**config.mk**
```make
export PLATFORM = asap7
export DESIGN_NAME = m_2c_32b
export DESIGN_NICKNAME = d
export VERILOG_FILES = /design/src/rtl/m2c_pkg.sv /design/src/rtl/fa_32b.sv /design/src/rtl/m_2c_32b.sv
export SDC_FILE = /design/constraint.sdc
export NUM_CORES = 1
export LEC_CHECK = 0
export BUFFER_PORTS_ARGS = -buffer_cell BUFx2_ASAP7_75t_R
export CAP_MARGIN = 20
export CORE_MARGIN = 1.5
export CORE_UTILIZATION = 28
export CORNER = BC
export CTS_CLUSTER_DIAMETER = 15
export DETAILED_ROUTE_END_ITERATION = 10
export GPL_TIMING_DRIVEN = 0
export PLACE_DENSITY_LB_ADDON = 0.2
export SLEW_MARGIN = 15
export SYNTH_ARGS = -nofsm -noshare
export SYNTH_HDL_FRONTEND = slang
export SYNTH_SLANG_ARGS = --single-unit
```
**constraint.sdc**
```tcl
# times in ps, capacitances in fF
create_clock -name clk -period 2510 [get_ports clk]
set_clock_uncertainty 15 [all_clocks]
set_input_delay 251 -clock clk [delete_from_list [all_inputs] [get_ports clk]]
set_output_delay 251 -clock clk [all_outputs]
set_load 2 [all_outputs]
```
**src/rtl/m2c_pkg.sv**
```systemverilog
// Shared widths, FSM state and Booth-step codes for the m_2c_32b multiplier.
package m2c_pkg;

  localparam int DATA_W = 32;
  localparam int PROD_W = 64;

  typedef enum logic {
    IDLE = 1'b0,
    CALC = 1'b1
  } state_t;

  // Booth pair {y[i], y[i-1]}
  localparam logic [1:0] BOOTH_NOP0 = 2'b00;
  localparam logic [1:0] BOOTH_ADD  = 2'b01;
  localparam logic [1:0] BOOTH_SUB  = 2'b10;
  localparam logic [1:0] BOOTH_NOP1 = 2'b11;

endpackage

```
**src/rtl/fa_32b.sv**
```systemverilog
// Combinational 32-bit ripple-carry adder; two of these form the 64-bit
// Booth partial-product adder.
module fa_32b
  import m2c_pkg::*;
(
  input  logic [DATA_W-1:0] a,
  input  logic [DATA_W-1:0] b,
  input  logic              c_in,
  output logic [DATA_W-1:0] s,
  output logic              c_out
);

  logic [DATA_W:0] w_c;

  assign w_c[0] = c_in;

  for (genvar i = 0; i < DATA_W; i++) begin : g_bit
    assign s[i]     = a[i] ^ b[i] ^ w_c[i];
    assign w_c[i+1] = (a[i] & b[i]) | (w_c[i] & (a[i] ^ b[i]));
  end

  assign c_out = w_c[DATA_W];

endmodule

```
**src/rtl/m_2c_32b.sv**
```systemverilog
// Sequential radix-2 Booth 32x32 signed fixed-point multiplier.
// Define M_2C_32B_SAT_EN to clamp m_out on overflow instead of wrapping.
module m_2c_32b
  import m2c_pkg::*;
#(
  parameter int FRAC_BITS = 16
) (
  input  logic              clk,
  input  logic              rst_n,
  input  logic              start,
  input  logic [DATA_W-1:0] x,
  input  logic [DATA_W-1:0] y,
  output logic              busy,
  output logic              done,
  output logic [DATA_W-1:0] m_out,
  output logic              ovf
);

  state_t              r_state;
  logic [PROD_W-1:0]   r_mcand;
  logic [DATA_W-1:0]   r_mplr;
  logic                r_prev;
  logic [4:0]          r_cnt;
  logic [PROD_W-1:0]   r_acc;
  logic                r_busy;
  logic                r_done;
  logic [DATA_W-1:0]   r_m_out;
  logic                r_ovf;

  logic [1:0]          w_pair;
  logic [PROD_W-1:0]   w_b;
  logic                w_cin;
  logic [PROD_W-1:0]   w_sum;
  logic                w_c_lo;
  logic                w_c_hi_unused;
  logic signed [PROD_W-1:0] w_s;
  logic                w_ovf;
  logic [DATA_W-1:0]   w_mres;

  // r_mcand holds x<<i and r_mplr holds y>>i, so bit 0 is y[i]
  assign w_pair = {r_mplr[0], r_prev};

  always_comb begin
    w_b   = '0;
    w_cin = 1'b0;
    case (w_pair)
      BOOTH_ADD: w_b = r_mcand;
      BOOTH_SUB: begin
        w_b   = ~r_mcand;
        w_cin = 1'b1;
      end
      default: ;
    endcase
  end

  fa_32b u_fa_lo (
    .a     (r_acc[DATA_W-1:0]),
    .b     (w_b[DATA_W-1:0]),
    .c_in  (w_cin),
    .s     (w_sum[DATA_W-1:0]),
    .c_out (w_c_lo)
  );

  fa_32b u_fa_hi (
    .a     (r_acc[PROD_W-1:DATA_W]),
    .b     (w_b[PROD_W-1:DATA_W]),
    .c_in  (w_c_lo),
    .s     (w_sum[PROD_W-1:DATA_W]),
    .c_out (w_c_hi_unused)
  );

  assign w_s   = $signed(w_sum) >>> FRAC_BITS;
  assign w_ovf = ~(&w_s[PROD_W-1:DATA_W-1])
               & (|w_s[PROD_W-1:DATA_W-1]);

`ifdef M_2C_32B_SAT_EN
  assign w_mres = !w_ovf     ? w_s[DATA_W-1:0] :
                  w_sum[PROD_W-1] ? 32'h8000_0000 :
                                    32'h7FFF_FFFF;
`else
  assign w_mres = w_s[DATA_W-1:0];
`endif

  always_ff @(posedge clk or negedge rst_n) begin
    if (!rst_n) begin
      r_state <= IDLE;
      r_mcand <= '0;
      r_mplr  <= '0;
      r_prev  <= 1'b0;
      r_cnt   <= '0;
      r_acc   <= '0;
      r_busy  <= 1'b0;
      r_done  <= 1'b0;
      r_m_out <= '0;
      r_ovf   <= 1'b0;
    end else begin
      r_done <= 1'b0;
      case (r_state)
        IDLE: begin
          if (start) begin
            r_mcand <= {{DATA_W{x[DATA_W-1]}}, x};
            r_mplr  <= y;
            r_prev  <= 1'b0;
            r_acc   <= '0;
            r_cnt   <= '0;
            r_busy  <= 1'b1;
            r_state <= CALC;
          end
        end
        CALC: begin
          r_acc   <= w_sum;
          r_mcand <= r_mcand << 1;
          r_mplr  <= r_mplr >> 1;
          r_prev  <= r_mplr[0];
          r_cnt   <= r_cnt + 5'd1;
          if (r_cnt == 5'd31) begin
            r_m_out <= w_mres;
            r_ovf   <= w_ovf;
            r_done  <= 1'b1;
            r_busy  <= 1'b0;
            r_state <= IDLE;
          end
        end
        default: r_state <= IDLE;
      endcase
    end
  end

  assign busy  = r_busy;
  assign done  = r_done;
  assign m_out = r_m_out;
  assign ovf   = r_ovf;

endmodule

```
==> results of run 1 <==
-- worst reg2reg max path, delay by kind of cell (launching register included) --
kind | cells | stage delay [ps]
AO/OA/AOI/OAI | 2 | 46
flip-flops | 1 | 55
buffers and inverters | 64 | 933
adder cells (fa/ha/maj) | 63 | 1183
AND/OR/NAND/NOR | 5 | 107
-- state kept, by name, indices dropped and copies added, names as in the netlist --
name and cells:
busy 1, done 1, m_out 32, ovf 1, r_acc 64, r_cnt 5
r_mcand 64, r_mplr 32, r_prev 1, r_state 1
-- final cells by class --
| type | instances | area (µm²) |
|---|---|---|
| tie cells | 202 | 8.835 |
| clock buffers | 21 | 4.782 |
| flip-flops and latches | 202 | 76.57 |
| repair buffers | 102 | 7.975 |
| fillers | 2827 | 390.5 |
| multi-input cells | 679 | 75.01 |
| inverters | 168 | 7.363 |
| plain buffers | 85 | 6.386 |
| well taps | 178 | 5.190 |
-- cell usage after synthesis --
cell	count
INVx1	167
INVx2	1
OR3x1	54
AOI21x1	96
AND5x1	1
AND3x1	19
XOR2x2	1
OA211x2	97
OR5x1	2
AO21x1	64
OAI21x1	52
OA21x2	52
NAND2x1	120
BUFx4f	2
BUFx2	80
DFFASRHQNx1	202
XNOR2x2	1
AND4x1	4
BUFx3	2
BUFx6f	1
OR2x2	1
TIEHIx1	1
NOR2x1	45
OR4x1	5
FAx1	63
AND2x2	2
-- through the flow --
stage | utilization | instance area, µm² | hold slack (ps) | power [µW]
6_report | 0.3297 | 192.1 | 20.38 | 827.5
5_1_grt | 0.3297 | 192.1 | 21.83 | 865.6
4_1_cts | 0.3297 | 192.1 | 22.65 | 835.1
3_5_place_dp | 0.3215 | 187.3 | 23.38 | 741.1
3_3_place_gp | 0.3204 | 186.7 | 23.25 | 738.0
2_1_floorplan | - | 174.2 | 22.17 | 680.2
-- layer usage --
layer,share of wire,global-route usage,vias up
M7,0,0,-
M6,0,0,0
M5,0.025,0.01034,0
M4,0.069,0.01444,56
M3,0.46,0.1104,425
M2,0.44,0.1466,6525
M1,-,-,4025
-- where the power goes --
| group | leakage (µW) | switching (µW) | internal, µW |
|---|---|---|---|
| registers | 0.0235 | 53.6 | 221 |
| logic | 0.0657 | 253 | 206 |
| clock network | 0.00458 | 42.7 | 51.7 |
| total | 0.0938 | 349 | 479 |
-- logic make-up after synthesis --
kind of cell,synth area share
AOI/OAI and AO/OA,0.2387
buffers and inverters,0.08313
and+or+nand+nor,0.1351
DFF,0.4630
adders and majority gates,0.07776
xor gates and xnor gates,0.001940
other,0.0002645
-- final timing paths --
kind	startpoint	endpoint	slack [ps]	depth (start not counted)
min in group asynchronous	rst_n	m_out[6]	188	1
max in group asynchronous	rst_n	r_mplr[10]	2184	2
hold reg to reg	r_mplr[7]	r_mplr[6]	20	1
setup / recovery	r_mplr[0]	ovf	165	134
hold / removal	r_mplr[7]	r_mplr[6]	20	1
setup reg to reg	r_mplr[0]	ovf	165	134
==> impl_results.md, run 1 <==
- IO Port Bufs: 100
- Std-Cell Rows: 89
- CTS Buf Count: 13
- DIE HEIGHT: 27.30 µm
- Leak Pwr: 0.09379 µW
- Placed Cells incl. Taps: 1616
- Gpl congestion: 0.5316
- Post-cts resize count: 0
- Antenna fix cells: 0
- Vias in the first global route: 10190
- Most frequent cells in the layout: DFFASRHQNx1 (202), TIEHIx1 (202), BUFx2 (183)
- CTS Hold Bufs: 0
- Initial DRC Count: 320
- Critical path class: reg2reg
- Critical path endpoint category: register
- Synth area leader: DFFASRHQNx1
- Initial core utilization: 0.2839
- Clock Tree Buf Depth: 3
- DP Worst Slack: 147.1 ps
- Root Buffer: BUFx8
- Via count: 11030
- Syn Std Cell Area: 165.4 µm²
- Setup Buffers After CTS: 0
- PD cells: 4307 mW/mm²
- CTS tree: done
- Final period util: 0.9343
- RSZ-0062 raised after global routing: false
- Fmax: 0.4264 GHz
- Final worst slack: 165.0 ps
- Run status: complete, no violations
- Cell mode on critical path: FAx1
- Die ar.: 745.5 µm²
- Vias per cell: 6.739
- Max stage delay on crit path: 55 ps
- Die W: 27.30 µm
- CP bufs+invs: 64
- Core footprint: 582.6 µm²
- Worst-path fanout max: 10
- Yosys cell types: 26
- TNS Setup: 0 ps
- Htree depth: 1
- Overflow after GRT: 0
- HP Class: reg2reg
- Final #Nets: 1583
- Remaining routing DRC violations: 0
- WL final: 3520 µm
- Syn Inst Count: 1135
- Clock sink count: 202
- Crit-path leading delay family: adder cells
- Final Max Slew Viols: 0
- Synth area leaders: DFFASRHQNx1 (46%), FAx1 (7.8%), OA211x2 (6.8%)
- Layout area overhead: 16.17%
- Slew headroom: 0.5353
- Setup violations, final: 0
- Synth top area share: 0.4630
- Antenna Violating Nets Remaining: 0
- Clock Latency Late Sink: 63 ps
- CTS clock-pin slew for the worst setup and hold paths: 15 ps
- Routed length on M2: 1552 µm
- CP max stage cell: DFFASRHQNx1
- Drt pass-1 iters: 4
- DP HPWL: 2621 µm
- First-pass GRT wire length: 5552 µm
- Synth Register Bits: 202
- Arrival @ worst endpoint: 2385 ps
- Synthesis Warnings: 1
- Min Tclk post-route: 2345 ps
- GRT Total Usage: 0.05753
- Wirelength per Cell: 2.150 µm
- Fin. Hold Viols: 0
- Sequential share of the synthesized area: 0.4630
- Worst EP required: 2550 ps
- Worst slew pin tran: 148.7 ps
- Fraction of layout cells with a size suffix above 1: 0.2488
- M4 routed WL: 244 µm
- Worst setup SP type: register
- Max rail drop VDD: 0.001006 V
- Routed M3 length: 1636 µm
- Mapped Avg Cell Area: 0.1457 µm²
- Largest net degree at the start of global routing: 72
- Final cell count without fillers: 1637
- IO Pins: 102
- Max_cap viols: 0
(Power assumes the default switching activity.)
==> run 2, diff against run 1 <==
--- a/config.mk
+++ b/config.mk
@@ -5,15 +5,16 @@
 export SDC_FILE = /design/constraint.sdc
 export NUM_CORES = 1
 export LEC_CHECK = 0
-export BUFFER_PORTS_ARGS = -buffer_cell BUFx2_ASAP7_75t_R
 export CAP_MARGIN = 20
 export CORE_MARGIN = 1.5
 export CORE_UTILIZATION = 28
 export CORNER = BC
 export CTS_CLUSTER_DIAMETER = 15
 export DETAILED_ROUTE_END_ITERATION = 10
+export DONT_BUFFER_PORTS = 1
 export GPL_TIMING_DRIVEN = 0
 export PLACE_DENSITY_LB_ADDON = 0.2
+export REMOVE_ABC_BUFFERS = 1
 export SLEW_MARGIN = 15
 export SYNTH_ARGS = -nofsm -noshare
 export SYNTH_HDL_FRONTEND = slang
==> run 2 against run 1 <==
Effect of this change:
- the flow now finishes with violations (max-slew violations)
- sequential cell count unchanged
- count of clock-buffer cells in the layout rose by 3
- hold slack better by 2.4 ps
- largest cell class unchanged
- first-iteration DRC count decreased by 33%
- critical endpoint unchanged
- setup slack got worse by 11 ps
- wire length down 4.9%
- global-route usage down 0.32 points
- critical path type unchanged
- non-clock buffer count shrank 169
==> impl_results.md, run 2 (synthesis results as in run 1) <==
- CTS Buf Count: 14 (+1)
- Final period util: 0.9386 (+0.004351)
- Cell mode on critical path: FAx1
- IO Pins: 102 (unchanged)
- Min Tclk post-route: 2356 ps (+10.92 ps)
- Final worst slack: 154.0 ps (-10.92 ps)
- Clock Latency Late Sink: 65 ps (+2 ps)
- Worst Hold Launch: r_mplr[7]
- Antenna fix cells: 0 (unchanged)
- PD cells: 4508 mW/mm² (+4.6%)
- Wirelength per Cell: 2.275 µm (+5.8%)
- Max_cap viols: 0 (unchanged)
- Final Util: 0.3151 (-0.01461)
- Antenna Violating Nets Remaining: 0 (unchanged)
- Worst EP required: 2551 ps (about the same)
- Clock sink count: 202 (unchanged)
- Area after DPL: 177.6 µm² (-5.2%)
- Overflow after GRT: 0 (unchanged)
- Vias per cell: 7.044 (+4.5%)
- CTS tree: done
- Reg2reg end: ovf
- IO Port Bufs: 0 (-100%)
- Critical Path End: ovf
- R2R cell count: 132 (-1.5%)
- CP max stage cell: DFFASRHQNx1
- Largest net degree at the start of global routing: 208 (+190%)
- DP Worst Slack: 77.21 ps (-69.90 ps)
- R2R Path Start: r_prev
- Clock Tree Buf Depth: 3 (unchanged)
- Root Buffer: BUFx8
- R2R Setup Slk: 154 ps (-11 ps)
- Setup violations, final: 0 (unchanged)
- Max stage delay on crit path: 48 ps (-7 ps)
- CP Launch Point: r_prev
- CTS clock-pin slew for the worst setup and hold paths: 14 ps (about the same)
- RSZ-0062 raised after global routing: false
- Die W: 27.30 µm (unchanged)
- Final Max Slew Viols: 16 (+16)
- Via count: 10370 (-6.0%)
- Initial DRC Count: 215 (-33%)
- CTS Hold Bufs: 0 (unchanged)
- Max rail drop VDD: 0.0008946 V (-11%)
- Critical path class: reg2reg
- TNS Setup: 0 ps (unchanged)
- Drt pass-1 iters: 4 (unchanged)
- Largest regs: r_acc x64, r_mcand x64
- Routed M3 length: 1640 µm (+0.24%)
- Std-Cell Rows: 89 (unchanged)
- WHS: 22.76 ps (+2.385 ps)
- DP HPWL: 2041 µm (-22%)
- Run status: finished, violations left
- Htree depth: 1 (unchanged)
- Routed length on M2: 1351 µm (-13%)
- GRT Total Usage: 0.05435 (-0.003178)
- DIE HEIGHT: 27.30 µm (unchanged)
- Failing checks: max-slew violations
- Core footprint: 582.6 µm² (unchanged)
- Worst-path fanout max: 29 (+19)
- Vias in the first global route: 10030 (-1.6%)
- Remaining routing DRC violations: 0 (unchanged)
- M4 routed WL: 224 µm (-8.2%)
- Layout area overhead: 11.02%
- Worst setup SP type: register
- Die ar.: 745.5 µm² (unchanged)
- WL final: 3349 µm (-4.9%)
- Final non-filler cell area: 183.6 µm² (-4.4%)
- HP Class: reg2reg
- Fmax: 0.4245 GHz (-0.46%)
- Leak Pwr: 0.09206 µW (-1.8%)
- Final #Nets: 1416 (-11%)
- First-pass GRT wire length: 5281 µm (-4.9%)
- Slew headroom: -0.02043 (-0.5558)
- Fraction of layout cells with a size suffix above 1: 0.1538 (-0.09501)
- Initial core utilization: 0.2839 (unchanged)
- Gpl congestion: 0.5121 (-3.7%)
- Fin. Hold Viols: 0 (unchanged)
- Critical path endpoint category: register
- Most frequent cells in the layout: DFFASRHQNx1 (202), TIEHIx1 (202), INVx1 (166)
- Arrival @ worst endpoint: 2397 ps (+12 ps)
- Worst slew pin tran: 326.5 ps (+177.8 ps)
## run 2: cell types whose count changed in the layout (fill, tap and decap cells not counted), moves of 2 or more
| cell | before | now |
|---|---|---|
| BUFx4f | 2 | 0 |
| BUFx12 | 1 | 9 |
| BUFx2 | 183 | 3 |
| BUFx3 | 2 | 0 |
| BUFx6f | 1 | 3 |
| BUFx16f | 12 | 19 |
## run 2: worst max-delay path, delay by kind of cell, from the launching register on
kind | cells | cell delay [ps]
adders and majority gates | 63 | 1184
AOI/OAI and AO/OA | 2 | 52
DFF | 1 | 48
and+or+nand+nor | 4 | 109
buffers and inverters | 63 | 909
## run 2: report_power, final
group / total, µW / switching, µW / internal, µW
logic: 442 / 242 / 199
clock network: 110 / 45.9 / 63.7
registers: 276 / 55.0 / 222
total: 828 / 343 / 484
## run 2: per-layer routing
metal | vias to the layer above | GRT usage | share of wire
M1 | 3690 | - | -
M2 | 6207 | 0.1254 | 0.40
M6 | 0 | 0 | 0
M4 | 87 | 0.01387 | 0.067
M3 | 385 | 0.1108 | 0.49
M5 | 0 | 0.01524 | 0.039
M7 | - | 0 | 0
## run 2: through the flow
step	cells	total power [µW]
floorplan	1251	704.3
global placement	1429	776.3
detailed placement	1447	726.1
CTS	1471	836.7
global route	1472	864.5
finish	1472	827.6
## run 2: worst min-delay path by stage
stage,cells after the start,endpoint
after floorplan,1,r_mplr[0]
after global placement,1,r_mplr[13]
after detailed placement,1,r_mplr[25]
after CTS,1,r_mplr[19]
after global routing,1,r_mplr[30]
final,1,r_mplr[6]
## run 2: layout make-up
class	instances	area (µm²)
tap	178	5.190
tie	202	8.835
multi-input combinational	680	75.25
clock buffer	24	5.817
inverter	168	7.392
sequential	202	76.57
timing repair buffer	18	4.549
fill	2705	399.0
## run 2: repair_timing
| item | 4_1_cts | 5_1_grt |
|---|---|---|
| resized for setup | 0 | 2 |
| endpoints found under the setup margin | 0 | 2 |
| setup buffers | 0 | 0 |
